**src/rtl/nibble_serial_alu_if.sv**
```systemverilog
// Host-side handshake and operand bus for the nibble-serial ALU sequencer.
interface nibble_serial_alu_if #(
    parameter int NIBBLES = 4
);
    logic                   start;
    logic [1:0]             op;
    logic                   cin;
    logic [4*NIBBLES-1:0]   a;
    logic [4*NIBBLES-1:0]   b;
    logic                   ready;
    logic                   done;
    logic [4*NIBBLES-1:0]   result;
    logic                   cout;
    logic                   ovf;

    modport master (
        output start, op, cin, a, b,
        input  ready, done, result, cout, ovf
    );

    modport slave (
        input  start, op, cin, a, b,
        output ready, done, result, cout, ovf
    );
endinterface

```
**src/rtl/nibble_serial_alu_ctrl.sv**
```systemverilog
// Steps one 4-bit arithmetic unit across a 4*NIBBLES-bit word, LSB nibble first,
// chaining the carry through a register.
//
// state | meaning
// IDLE  | ready=1, waiting for start; latches operands on accept
// RUN   | one nibble per cycle through the 4-bit unit
// DONE  | one-cycle done pulse; result/cout/ovf valid
module nibble_serial_alu_ctrl #(
    parameter int NIBBLES = 4
) (
    input  logic                 clk,
    input  logic                 rst,
    nibble_serial_alu_if.slave   bus
);
    localparam int WIDTH = 4 * NIBBLES;
    localparam int IDX_W = (NIBBLES > 1) ? $clog2(NIBBLES) : 1;
    localparam logic [IDX_W-1:0] LAST_IDX = IDX_W'(NIBBLES - 1);

    typedef enum logic [1:0] {IDLE, RUN, DONE} state_t;

    state_t             state;
    logic [IDX_W-1:0]   idx;
    logic [IDX_W+1:0]   base;
    logic               carry;
    logic [WIDTH-1:0]   a_reg;
    logic [WIDTH-1:0]   b_reg;
    logic [1:0]         op_reg;
    logic               cin_reg;
    logic               ready_r;
    logic               done_r;
    logic [WIDTH-1:0]   result_r;
    logic               cout_r;
    logic               ovf_r;

    logic [3:0]         a_nib;
    logic [3:0]         b_nib;
    logic [3:0]         eff_b;
    logic [3:0]         d;
    logic               c_in;
    logic               c_out;

    assign base  = {idx, 2'b00};
    assign a_nib = a_reg[base +: 4];
    assign b_nib = b_reg[base +: 4];
    assign c_in  = (idx == '0) ? cin_reg : carry;

    // 4-bit arithmetic unit: S1,S0 pick the B operand, then a plain add with carry
    always_comb begin
        eff_b = 4'h0;
        case (op_reg)
            2'b00:   eff_b = b_nib;
            2'b01:   eff_b = ~b_nib;
            2'b10:   eff_b = 4'h0;
            default: eff_b = 4'hF;
        endcase
        {c_out, d} = {1'b0, a_nib} + {1'b0, eff_b} + {4'b0000, c_in};
    end

    always_ff @(posedge clk or posedge rst) begin
        if (rst) begin
            state    <= IDLE;
            idx      <= '0;
            carry    <= 1'b0;
            a_reg    <= '0;
            b_reg    <= '0;
            op_reg   <= 2'b00;
            cin_reg  <= 1'b0;
            ready_r  <= 1'b1;
            done_r   <= 1'b0;
            result_r <= '0;
            cout_r   <= 1'b0;
            ovf_r    <= 1'b0;
        end else begin
            case (state)
                IDLE: begin
                    if (bus.start) begin
                        a_reg   <= bus.a;
                        b_reg   <= bus.b;
                        op_reg  <= bus.op;
                        cin_reg <= bus.cin;
                        idx     <= '0;
                        ready_r <= 1'b0;
                        state   <= RUN;
                    end
                end
                RUN: begin
                    result_r[base +: 4] <= d;
                    carry               <= c_out;
                    idx                 <= idx + 1'b1;
                    if (idx == LAST_IDX) begin
                        cout_r <= c_out;
                        ovf_r  <= (a_nib[3] == eff_b[3]) && (d[3] != a_nib[3]);
                        idx    <= '0;
                        done_r <= 1'b1;
                        state  <= DONE;
                    end
                end
                DONE: begin
                    done_r  <= 1'b0;
                    ready_r <= 1'b1;
                    state   <= IDLE;
                end
                default: begin
                    ready_r <= 1'b1;
                    done_r  <= 1'b0;
                    state   <= IDLE;
                end
            endcase
        end
    end

    assign bus.ready  = ready_r;
    assign bus.done   = done_r;
    assign bus.result = result_r;
    assign bus.cout   = cout_r;
    assign bus.ovf    = ovf_r;
endmodule
```
**src/flat_wrapper.sv**
```systemverilog
// flat-port wrapper written by rule: the top's interface ports become plain ports
module nibble_serial_alu_ctrl_flat 
#(
    parameter int NIBBLES = 4
)
  (clk, rst, bus_start, bus_op, bus_cin, bus_a, bus_b, bus_ready, bus_done, bus_result, bus_cout, bus_ovf);
  nibble_serial_alu_if #(.NIBBLES(NIBBLES)) bus_i ();
  input  logic clk;
  input  logic rst;
  input wire logic [$bits(bus_i.start)-1:0] bus_start;
  input wire logic [$bits(bus_i.op)-1:0] bus_op;
  input wire logic [$bits(bus_i.cin)-1:0] bus_cin;
  input wire logic [$bits(bus_i.a)-1:0] bus_a;
  input wire logic [$bits(bus_i.b)-1:0] bus_b;
  output wire logic [$bits(bus_i.ready)-1:0] bus_ready;
  output wire logic [$bits(bus_i.done)-1:0] bus_done;
  output wire logic [$bits(bus_i.result)-1:0] bus_result;
  output wire logic [$bits(bus_i.cout)-1:0] bus_cout;
  output wire logic [$bits(bus_i.ovf)-1:0] bus_ovf;
  assign bus_i.start = bus_start;
  assign bus_i.op = bus_op;
  assign bus_i.cin = bus_cin;
  assign bus_i.a = bus_a;
  assign bus_i.b = bus_b;
  assign bus_ready = bus_i.ready;
  assign bus_done = bus_i.done;
  assign bus_result = bus_i.result;
  assign bus_cout = bus_i.cout;
  assign bus_ovf = bus_i.ovf;
  nibble_serial_alu_ctrl #(.NIBBLES(NIBBLES)) u_core (.clk(clk), .rst(rst), .bus(bus_i));
endmodule
```
**config.mk**
```make
export PLATFORM = asap7
export DESIGN_NAME = nibble_serial_alu_ctrl_flat
export DESIGN_NICKNAME = d
export VERILOG_FILES = /design/src/rtl/nibble_serial_alu_if.sv /design/src/rtl/nibble_serial_alu_ctrl.sv /design/src/flat_wrapper.sv
export SDC_FILE = /design/constraint.sdc
export NUM_CORES = 1
export LEC_CHECK = 0
export ABC_CLOCK_PERIOD_IN_PS = 480
export BUFFER_PORTS_ARGS = -buffer_cell BUFx2_ASAP7_75t_R
export CELL_PAD_IN_SITES_DETAIL_PLACEMENT = 1
export CELL_PAD_IN_SITES_GLOBAL_PLACEMENT = 1
export CORE_UTILIZATION = 42
export CORNER = TC
export DETAILED_ROUTE_END_ITERATION = 8
export GPL_TIMING_DRIVEN = 0
export HOLD_SLACK_MARGIN = 12.0
export PLACE_DENSITY_LB_ADDON = 0.08
export SLEW_MARGIN = 10
export SYNTH_ARGS = -nofsm -noshare
export SYNTH_HDL_FRONTEND = slang
export SYNTH_SLANG_ARGS = --single-unit
export TNS_END_PERCENT = 10
```
**constraint.sdc**
```tcl
# times in ps, capacitances in fF
create_clock -name clk -period 480 [get_ports clk]
set_input_delay 72 -clock clk [delete_from_list [all_inputs] [get_ports clk]]
set_output_delay 72 -clock clk [all_outputs]
set_load 3 [all_outputs]
```
### After elaboration in Yosys (flattened, before gate mapping)

Index checks and enable logic that the tools add are counted.

| operators by class | value |
|---|---|
| add/subtract/negate cells | 4 |
| shifts and indexed selects | 4 |
| magnitude comparators | 0 |
| reductions and logical operators | 11 |
| bitwise operators | 3 |
| $mul | 0 |
| multiplexer cells | 13 |
| equal/unequal tests | 8 |
| divide/modulo/power cells | 0 |

Operators with widths:

| kind | count |
|---|---|
| $shiftx 16x5->4 | 2 |
| $bwmux 16 | 1 |
| $shift 4x6->16 const A | 1 |
| $shiftx 4x6->16 | 1 |
| $pmux 4 s3 | 1 |
| $reduce_and 2->1 | 6 |
| $mux 2 | 4 |
| $pmux 2 s2 | 2 |
| $logic_not 2->1 | 3 |
| $neg 4->6 | 1 |
| $add 4x4->5 | 1 |
| $add 5x1->5 | 1 |
| $eq 2x1->1 const B | 2 |
| $eq 2x2->1 const B | 2 |
| $not 4->4 | 1 |
| $pmux 1 s2 | 2 |
| $mux 1 | 3 |
| $add 2x1->2 const B | 1 |
| $ne 2x1->1 const B | 1 |
| $ne 2x2->1 const B | 1 |
| $not 1->1 | 2 |
| $reduce_bool 2->1 | 1 |
| $eq 1x1->1 | 1 |
| $logic_and 1x1->1 | 1 |
| $ne 1x1->1 | 1 |

| storage, ports and cells | value |
|---|---|
| memories | 0 |
| bits in writable memories | 0 |
| memory bits (read-only) | 0 |
| latch bits | 0 |
| bits in registers | 60 |

### Logic depth before layout (Yosys ltp)

Gate-level depths: netlist of run 1.

| logic depth | value |
|---|---|
| depth after elaboration | 7 |
| mapped depth | 16 |

### Worst setup path after synthesis of run 1

No wires, ideal clock.

| timing path | value |
|---|---|
| kind | register -> register |
| start | register u_core.idx[0] |
| end | register u_core.result_r[3], in the netlist u_core.bus.result[3] |
| period minus slack after synthesis | 501.3 ps |
| path slack | -21.3 ps |
| library setup time | 18.9 ps |
| arrival | 482.4 ps |
| cell stages (with the launch flop) | 16 |
| required time | 461.1 ps |
| cell sequence | DFFASRHQNx1 -> BUFx6f -> BUFx4f -> BUFx2 -> OA211x2 -> OA21x2 -> XNOR2x2 -> FAx1 -> INVx1 -> AOI221x1 -> AO22x1 -> OA21x2 -> FAx1 -> INVx1 -> OR3x1 -> OA21x2 |

| between the ends | value |
|---|---|
| cells in the longest elaborated chain, start to end | 7 |

Ends and longest elaborated chain:

| item | RTL line | source |
|---|---|---|
| from (decl) | nibble_serial_alu_ctrl.sv:22 | `logic [IDX_W-1:0] idx;` |
| from (signal assigned) | nibble_serial_alu_ctrl.sv:89 | `idx <= idx + 1'b1;` |
| $shiftx 16x5->4 | nibble_serial_alu_ctrl.sv:44 | `assign b_nib = b_reg[base +: 4];` |
| $not 4->4 | nibble_serial_alu_ctrl.sv:52 | `2'b01: eff_b = ~b_nib;` |
| $pmux 4 s3 | nibble_serial_alu_ctrl.sv:50 | `case (op_reg)` |
| $add 4x4->5 | nibble_serial_alu_ctrl.sv:56 | `{c_out, d} = {1'b0, a_nib} + {1'b0, eff_b} + {4'b0000, c_in};` |
| $add 5x1->5 | nibble_serial_alu_ctrl.sv:56 |  |
| $shiftx 4x6->16 | nibble_serial_alu_ctrl.sv:87 | `result_r[base +: 4] <= d;` |
| $bwmux 16 (*) | nibble_serial_alu_ctrl.sv:87 |  |
| to (signal assigned) | nibble_serial_alu_ctrl.sv:70 | `result_r <= '0;` |
| to (signal, indexed assignment) | nibble_serial_alu_ctrl.sv:87 |  |
| to (decl) | nibble_serial_alu_ctrl.sv:31 | `logic [WIDTH-1:0] result_r;` |

Every way passes the cells marked *; elsewhere a longest branch is shown, timed or not.
A chain may end at the register's enable or synchronous reset.

### Final worst setup path of run 1

Ends and elaborated chain as after synthesis.

==> results of run 1 <==
==> worst reg2reg max path, stage delays in order, from the launching register on <==
cell         delay [ps]
DFFASRHQNx1          69
BUFx6f               29
BUFx12f              21
OA211x2              31
OA21x2               25
XNOR2x2              31
FAx1                 22
INVx1                19
AOI221x1             20
AO22x2               35
OA21x2               27
FAx1                 60
INVx1                26
OR3x1                20
OA21x2               21
==> layout make-up <==
cell class | instances | area, µm²
repair buffers | 79 | 6.52
tie cells | 60 | 2.62
well taps | 78 | 2.27
fillers | 807 | 50.8
multi-input cells | 206 | 21.3
flip-flops and latches | 60 | 22.7
inverters | 42 | 1.92
plain buffers | 15 | 1.63
clock buffers | 15 | 1.63
==> layout by cell type (no fill, tap or decap), types with 2 or more instances in the layout <==
| master | Yosys | final |
|---|---|---|
| OAI21x1 | 2 | 2 |
| AO221x2 | 2 | 2 |
| BUFx6f | 2 | 2 |
| NOR2x1 | 4 | 4 |
| BUFx2 | 12 | 79 |
| TIEHIx1 | 1 | 60 |
| AOI21x1 | 7 | 7 |
| BUFx12f | 1 | 2 |
| AO21x1 | 14 | 14 |
| OR2x2 | 7 | 7 |
| OR3x1 | 9 | 9 |
| OA21x2 | 54 | 54 |
| AO211x2 | 3 | 3 |
| AND2x2 | 15 | 15 |
| INVx3 | 1 | 2 |
| DFFASRHQNx1 | 60 | 60 |
| INVx1 | 39 | 38 |
| INVx2 | 2 | 2 |
| BUFx8 | 0 | 4 |
| FAx1 | 3 | 3 |
| OA222x2 | 2 | 2 |
| BUFx16f | 0 | 2 |
| BUFx3 | 2 | 19 |
| AO22x2 | 1 | 2 |
| NAND2x1 | 57 | 57 |
| AOI22x1 | 4 | 4 |
| AND3x1 | 4 | 4 |
| XNOR2x2 | 3 | 3 |
| OA211x2 | 8 | 8 |
==> timing repair <==
action | CTS | global route
setup buffers | 9 | 9
gates resized for setup | 3 | 2
hold endpoints to repair | 4 | 0
hold buffers | 1 | 0
cloned | 0 | 1
pin swaps | 5 | 9
endpoints found under the setup margin | 4 | 4
==> power groups by stage <==
stage	sequential, W	clock [W]	combinational, W
finish	0.000314	0.000106	0.000682
global route	0.000319	0.000114	0.000721
CTS	0.000315	0.000109	0.000674
detailed placement	0.000320	0	0.000642
global placement	0.000320	0	0.000635
floorplan	0.000312	0	0.000551
==> worst max-delay path by stage <==
stage / startpoint / end / cells after the start
global placement: u_core.idx[1] / u_core.bus.result[3] / 14
global route: u_core.idx[0] / u_core.bus.result[3] / 14
detailed placement: u_core.idx[1] / u_core.bus.result[3] / 14
CTS: u_core.idx[1] / u_core.bus.result[15] / 13
floorplan: u_core.idx[0] / u_core.bus.result[3] / 15
finish: u_core.idx[0] / u_core.bus.result[3] / 14
==> cell families after synthesis <==
kind of cell | count (synthesis)
compound gates | 103
buf+inv | 60
xor+xnor | 3
fa+ha+maj | 3
simple gates | 97
flops | 60
other cells | 1
==> metrics by stage <==
step                cell area [µm²]  utilization  power [W]  hold slack, ps
global placement               57.1        0.512   0.000955            61.7
floorplan                      50.7            -   0.000863            56.0
CTS                            60.1        0.539    0.00110            24.4
finish                         60.7        0.545    0.00110            27.5
detailed placement             57.8        0.518   0.000962            61.6
global route                   60.7        0.545    0.00115            18.8
==> per-layer routing <==
layer / wire (µm) / track usage / up-vias
M1: - / - / 1301
M2: 376 / 0.166 / 1855
M3: 482 / 0.158 / 118
M4: 57 / 0.0260 / 41
M5: 33 / 0.0276 / 0
M6: 0 / 0 / 0
M7: 0 / 0 / -
==> results.toml, run 1 <==
[run_status]
outcome = "finished, final reports clean"

[power]
ir_drop_uv = 6180
combPwrFrac = 0.618
clockPowerShare = 0.097
power_frac_seq = 0.285
p_per_area_nw_per_um2 = 18200
p_leak_nw = 41.2
p_int_w = 0.000671
switching_share = 0.391
power_switching_w = 0.000431

[critical_path]
rr_startpoint = "u_core.idx[0]"
crit_top_cell = "OA21x2"
crit_arrival_ps = 517
crit_family = "compound AO/OA/AOI/OAI gates"
crit_fanout = 7
slowest_stage = "DFFASRHQNx1"
r2r_slack_ps = 7
crit_chain = "BUFx6f > BUFx12f > OA211x2 > OA21x2 > XNOR2x2 > FAx1 > INVx1 > AOI221x1 > AO22x2 > OA21x2 > FAx1 > INVx1 > OR3x1 > OA21x2"
timing.rr.end = "u_core.bus.result[3]"
worstSetupStartpointType = "flop"
critPathMaxStageDelay_ps = 69
ff2ff_path_depth = 14
cp-end-kind = "flop"
crit_type = "flop to flop"
crit_required_ps = 524
path_buf_inv = 4

[layout]
drive_gt1_frac = 0.438
diodes = 0
areaGrowthSynthToFinish_pct = 27.2
fin_cells = 555
fin_nets = 514

[clock_network]
cts.path.max_buffers = 2
htree_levels = 3
clk_latency_ps = 62
tritoncts = "built"
cts_buffers = 9
clkTransAtPathRegs_ps = 30
cts.sinks = 60
root_buffer = "BUFx2"

[min_path]
hold_depth = 2
hp-class = "input port to flop"
min_from = "bus_b[12]"
min_to = "u_core.b_reg[12]"

[sta]
relSlewSlack = 0.702
max_freq_mhz = 2110
tightest_slew_ps = 95.3
finalHoldViolations = 0
setup-tns-final_ps = 0
setup_violations = 0
min_period_ps = 473
layout_setup_ws_ps = 7.12
min_period_over_period = 0.985
rsz0062_at_grt = "yes"
final.setup_skew_ps = 5.58
drv_slew = 0

[synth]
synthSimpleGateAreaFrac = 0.178
synth_compound_area_frac = 0.246
syn_area_um2 = 47.7
synth_comb_area_leader = "compound AO/OA/AOI/OAI gates"
yosysMostFrequentCell = "DFFASRHQNx1"
synth.avg_cell_area_um2 = 0.146
ys_seq_area_frac = 0.476
synth_top_flop_cell = "DFFASRHQNx1"
yosys.area_share.xor_xnor = 0.0101
synth_top_area_cell = "DFFASRHQNx1"
yosys.area.top_type_share = 0.476
yosys_warnings = 1
synth-seq-cells = 60
syn_inst = 327
synth-async-reset-ratio = 1.00
ys_types = 35
synth-adder-area-share = 0.0128
synth_area_leaders = "DFFASRHQNx1, OA21x2, NAND2x1"
synthTopCellsByCount = "DFFASRHQNx1, NAND2x1, OA21x2"

[floorplan]
start_util = 0.428
io_pins = 58
fp.dieW_um = 12.7
floorplan.rows = 39
die_y_um = 12.7
die_area_um2 = 160
core_um2 = 111

[routing]
routed_via_density = 5.97
drc = 0
first_iter_violations = 126
drtPass1Iterations = 4
routed_wl_um = 949
ant_nets = 0
wl_per_cell_um = 1.71
vias = 3315

[global_route]
grt_pass1_wl_um = 1580
grt_use_total = 0.0770
gr-total-overflow = 0
grt_pass1_vias = 3360
grt_max_degree = 29

[placement]
dp_hpwl_um = 737
dp_slack_ps = -50.7
dp.cells = 523
port_buffers = 57
gp_congestion = 0.564

[job]
max_cap_violations = 0
Note: power is estimated with default switching activity, not from simulation.
==> inputs of run 2 (changes only) <==
--- a/config.mk
+++ b/config.mk
@@ -5,12 +5,14 @@
 export SDC_FILE = /design/constraint.sdc
 export NUM_CORES = 1
 export LEC_CHECK = 0
-export ABC_CLOCK_PERIOD_IN_PS = 480
+export ABC_CLOCK_PERIOD_IN_PS = 595
 export BUFFER_PORTS_ARGS = -buffer_cell BUFx2_ASAP7_75t_R
 export CELL_PAD_IN_SITES_DETAIL_PLACEMENT = 1
 export CELL_PAD_IN_SITES_GLOBAL_PLACEMENT = 1
-export CORE_UTILIZATION = 42
+export CORE_UTILIZATION = 45
 export CORNER = TC
+export CTS_BUF_LIST = BUFx4_ASAP7_75t_R BUFx8_ASAP7_75t_R
+export CTS_CLUSTER_DIAMETER = 50
 export DETAILED_ROUTE_END_ITERATION = 8
 export GPL_TIMING_DRIVEN = 0
 export HOLD_SLACK_MARGIN = 12.0
==> constraint.sdc (replaced) <==
# times in ps, capacitances in fF
create_clock -name clk -period 595 [get_ports clk]
set_input_delay 89.25 -clock clk [delete_from_list [all_inputs] [get_ports clk]]
set_output_delay 89.25 -clock clk [all_outputs]
set_load 3 [all_outputs]
==> results.toml, run 2 (same netlist as run 1, synthesis figures left out) <==
[floorplan]
die_area_um2 = 151
floorplan.rows = 37
io_pins = 58
core_um2 = 102
fp.dieW_um = 12.3
start_util = 0.466
die_y_um = 12.3

[global_route]
grt_pass1_wl_um = 1550
grt_use_total = 0.0819
grt_pass1_vias = 3321
grt_max_degree = 25
gr-total-overflow = 0

[layout]
diodes = 0
fin_nets = 497
fin_cells = 535
final_common_cell = "BUFx2"
drive_gt1_frac = 0.416
nFillCells = 780
final_cell_mix = "BUFx2, DFFASRHQNx1, TIEHIx1"
areaGrowthSynthToFinish_pct = 23.2

[sta]
rsz0062_at_grt = "no"
tightest_slew_ps = 116
layout_setup_ws_ps = 34.9
setup_violations = 0
min_period_ps = 560
final.setup_skew_ps = 3.67
min_period_over_period = 0.941
drv_slew = 0
relSlewSlack = 0.637
finalHoldViolations = 0
max_freq_mhz = 1790
setup-tns-final_ps = 0

[clock_network]
clkTransAtPathRegs_ps = 21
clk_latency_ps = 62
cts_buffers = 9
cts.sinks = 60
cts_setup_buffers = 0
root_buffer = "BUFx4"
tritoncts = "built"
htree_levels = 3
cts_resized = 0
cts.path.max_buffers = 2
hold_buffers = 0

[routing]
routed_wl_um = 959
drt-m2-wl_um = 371
ant_nets = 0
drc = 0
drtPass1Iterations = 3
wl_per_cell_um = 1.79
vias = 3294
first_iter_violations = 53
wl_m4_um = 68
routed_via_density = 6.16
dr_wl_m3_um = 472

[power]
p_leak_nw = 38.8
ir_drop_uv = 4700
p_per_area_nw_per_um2 = 14500

[critical_path]
endpoint = "u_core.bus.result[3]"
crit_arrival_ps = 607
r2r_slack_ps = 35
crit_type = "flop to flop"
crit_fanout = 10
crit_start = "u_core.idx[0]"
crit_required_ps = 642
ff2ff_path_depth = 15
rr_startpoint = "u_core.idx[0]"
cp-end-kind = "flop"
worstSetupStartpointType = "flop"
timing.rr.end = "u_core.bus.result[3]"

[placement]
dp.cells = 519
dp_hpwl_um = 761
dp_slack_ps = 34.4
port_buffers = 57
gp_congestion = 0.576

[run_status]
outcome = "finished, final reports clean"

[min_path]
hp-class = "input port to async pin"

[job]
max_cap_violations = 0
==> run 2: how the worst min path moves through the flow <==
stage | end | slack (ps) | startpoint
global route | u_core.bus.result[8] | 40 | rst
finish | u_core.bus.result[8] | 43 | rst
detailed placement | u_core.carry | 60 | u_core.carry
CTS | u_core.bus.result[8] | 41 | rst
global placement | u_core.carry | 59 | u_core.carry
floorplan | u_core.carry | 56 | u_core.carry
==> run 2: layout make-up <==
type	instances	area [µm²]	area share
repair buffers	59	4.74	0.0806
multi-input cells	206	21.3	0.363
tie cells	60	2.62	0.0446
plain buffers	18	1.72	0.0293
clock buffers	11	1.27	0.0216
flip-flops and latches	60	22.7	0.387
inverters	42	1.91	0.0325
well taps	74	2.16	0.0367
clock inverters	5	0.306	0.00521
==> run 2: per-stage QoR <==
step	utilization	hold slack, ps	cell area (µm²)	power, W
global route	0.574	40.2	58.8	0.000887
finish	0.574	43.1	58.8	0.000851
floorplan	-	56.0	50.3	0.000688
detailed placement	0.558	60.2	57.2	0.000774
global placement	0.552	58.5	56.6	0.000765
CTS	0.574	41.2	58.8	0.000856
==> run 2: critical path, cell delays in order (launching register included) <==
cell         delay (ps)
DFFASRHQNx1          61
BUFx6f               26
BUFx4f               29
BUFx2                39
OA211x2              35
OA21x2               22
XNOR2x2              38
FAx1                 38
INVx1                30
AOI221x1             27
AO22x1               32
OA21x2               25
FAx1                 66
INVx1                30
OR3x1                22
OA21x2               21
==> run 2: routing by layer <==
layer  share of wire  global-route usage
M7                 0                   0
M6                 0                   0
M3              0.49               0.165
M5             0.049              0.0388
M4             0.071              0.0284
M2              0.39               0.171
==> run 2: power by group <==
group | total [W] | switching (W) | internal [W]
registers | 0.000254 | 0.0000441 | 0.000210
logic | 0.000513 | 0.000263 | 0.000251
clock network | 0.0000833 | 0.0000428 | 0.0000405
total | 0.000851 | 0.000350 | 0.000501
==> inputs of run 3 (changes only) <==
--- a/config.mk
+++ b/config.mk
@@ -5,6 +5,7 @@
 export SDC_FILE = /design/constraint.sdc
 export NUM_CORES = 1
 export LEC_CHECK = 0
+export ABC_AREA = 1
 export ABC_CLOCK_PERIOD_IN_PS = 595
 export BUFFER_PORTS_ARGS = -buffer_cell BUFx2_ASAP7_75t_R
 export CELL_PAD_IN_SITES_DETAIL_PLACEMENT = 1
==> results.toml, run 3 <==
[floorplan]
io_pins = 58
die_y_um = 12.2
core_um2 = 101
floorplan.rows = 37
fp.dieW_um = 12.2
start_util = 0.460
die_area_um2 = 148

[synth]
yosys.area_share.xor_xnor = 0.00722
yosysMostFrequentCell = "DFFASRHQNx1"
synth-adder-area-share = 0.0132
yosys.area.top_type_share = 0.490
synth.avg_cell_area_um2 = 0.143
syn_area_um2 = 46.4
synth-async-reset-ratio = 1.00
synth_area_leaders = "DFFASRHQNx1, NOR2x1, AO21x1"
ys_types = 33
synth_top_area_cell = "DFFASRHQNx1"
synth-seq-cells = 60
syn_inst = 324
ys_seq_area_frac = 0.490
synth_comb_area_leader = "simple AND/OR/NAND/NOR gates"
synth_top_flop_cell = "DFFASRHQNx1"
synthTopCellsByCount = "DFFASRHQNx1, NOR2x1, AO21x1"
synth_compound_area_frac = 0.202
synthSimpleGateAreaFrac = 0.206
yosys_warnings = 1

[critical_path]
cp_num_cells = 15
endpoint = "u_core.bus.result[7]"
critPathMaxStageDelay_ps = 93
path_buf_inv = 3
r2r_slack_ps = 62
crit_family = "simple AND/OR/NAND/NOR gates"
timing.rr.end = "u_core.bus.result[7]"
ff2ff_path_depth = 15
rr_startpoint = "u_core.idx[0]"
crit_required_ps = 639
crit_chain = "INVx3 > NAND2x1 > OA22x2 > NAND2x1 > NAND2x1 > OA21x2 > FAx1 > NOR3x1 > INVx2 > OAI21x1 > AOI21x1 > FAx1 > INVx1 > AND3x1 > AO21x1"
crit_arrival_ps = 577
crit_type = "flop to flop"
slowest_stage = "DFFASRHQNx1"
cp-end-kind = "flop"
crit_top_cell = "NAND2x1"
crit_start = "u_core.idx[0]"
crit_fanout = 6
worstSetupStartpointType = "flop"

[layout]
fin_nets = 494
areaGrowthSynthToFinish_pct = 23.9
diodes = 0
final_cell_mix = "BUFx2, DFFASRHQNx1, TIEHIx1"
drive_gt1_frac = 0.260
final_common_cell = "BUFx2"

[routing]
routed_wl_um = 919
dr_wl_m3_um = 459
ant_nets = 0
routed_via_density = 5.87
drc = 0
vias = 3117
highest_layer = "M5"
first_iter_violations = 65
drtPass1Iterations = 3
wl_per_cell_um = 1.73
drt-m2-wl_um = 357
wl_m4_um = 61

[clock_network]
hold_buffers = 0
htree_levels = 3
tritoncts = "built"
cts_buffers = 9
root_buffer = "BUFx4"
clk_latency_ps = 62
clkTransAtPathRegs_ps = 22
cts.sinks = 60
cts_setup_buffers = 0
cts.path.max_buffers = 2
cts_resized = 0

[sta]
max_freq_mhz = 1880
min_period_ps = 533
whs_ps = 30.3
tightest_slew_ps = 116
drv_slew = 0
min_period_over_period = 0.896
setup-tns-final_ps = 0
final.setup_skew_ps = 4.23
rsz0062_at_grt = "no"
relSlewSlack = 0.639
finalHoldViolations = 0
setup_violations = 0

[placement]
port_buffers = 57
dp_hpwl_um = 729
gp_congestion = 0.539

[global_route]
gr-total-overflow = 0
grt_max_degree = 28
grt_use_total = 0.0826
grt_pass1_wl_um = 1560
grt_pass1_vias = 3327

[run_status]
outcome = "finished, final reports clean"

[job]
max_cap_violations = 0

[min_path]
hp-class = "input port to async pin"
run 3: cell count changes in the layout (fill, tap and decap cells not counted), moves of 8 or more:
cell / change
AND2x2: -9
AND3x1: +10
AO21x1: +41
NAND2x1: -46
NOR2x1: +52
OA21x2: -52
OAI21x1: +8
run 3: cell families after synthesis:
kind of cell | after synthesis
simple gates | 101
buf+inv | 65
fa+ha+maj | 3
flops | 60
compound gates | 92
xor+xnor | 2
other cells | 1
run 3: per-stage QoR:
| stage | cell area, µm² | instances | utilization | setup WS [ps] |
|---|---|---|---|---|
| floorplan | 49.0 | 383 | - | 110 |
| global placement | 55.3 | 514 | 0.548 | 70.9 |
| detailed placement | 56.0 | 516 | 0.555 | 67.0 |
| CTS | 57.5 | 531 | 0.570 | 62.2 |
| global route | 57.5 | 531 | 0.570 | 42.4 |
| finish | 57.5 | 531 | 0.570 | 62.1 |
run 3: worst min-delay path by stage:
stage | from | end | slack, ps | cells past startpoint
6_report | rst | u_core.bus.done | 30 | 2
5_1_grt | rst | u_core.bus.done | 28 | 2
4_1_cts | rst | u_core.bus.done | 30 | 2
3_5_place_dp | u_core.bus.ready | u_core.bus.ready | 58 | 1
3_3_place_gp | u_core.bus.ready | u_core.bus.ready | 57 | 1
2_1_floorplan | u_core.bus.ready | u_core.bus.ready | 55 | 1
run 3: layout make-up:
class	count	area, µm²
Fill cell	766	43.3
Sequential cell	60	22.7
Multi-Input combinational cell	198	19.9
Timing Repair Buffer	59	4.80
Tie cell	60	2.62
Inverter	50	2.33
Tap cell	74	2.16
Buffer	15	1.40
Clock buffer	11	1.27
Clock inverter	4	0.292
run 3: worst reg2reg max path: cells and delay by family, from the launching register on:
family          cells  stage delay [ps]
flops               1               93
fa+ha+maj           2              110
simple gates        5              125
compound gates      5              108
buf+inv             3               81
run 3: layer usage:
metal | vias to the layer above | track usage
M7 | - | 0
M2 | 1709 | 0.180
M6 | 0 | 0
M5 | 0 | 0.0345
M4 | 39 | 0.0231
M3 | 145 | 0.168
M1 | 1224 | -
Power of run 3 is not shown: default switching activity piles up to over one toggle a cycle in this logic, so the estimate is an artifact.
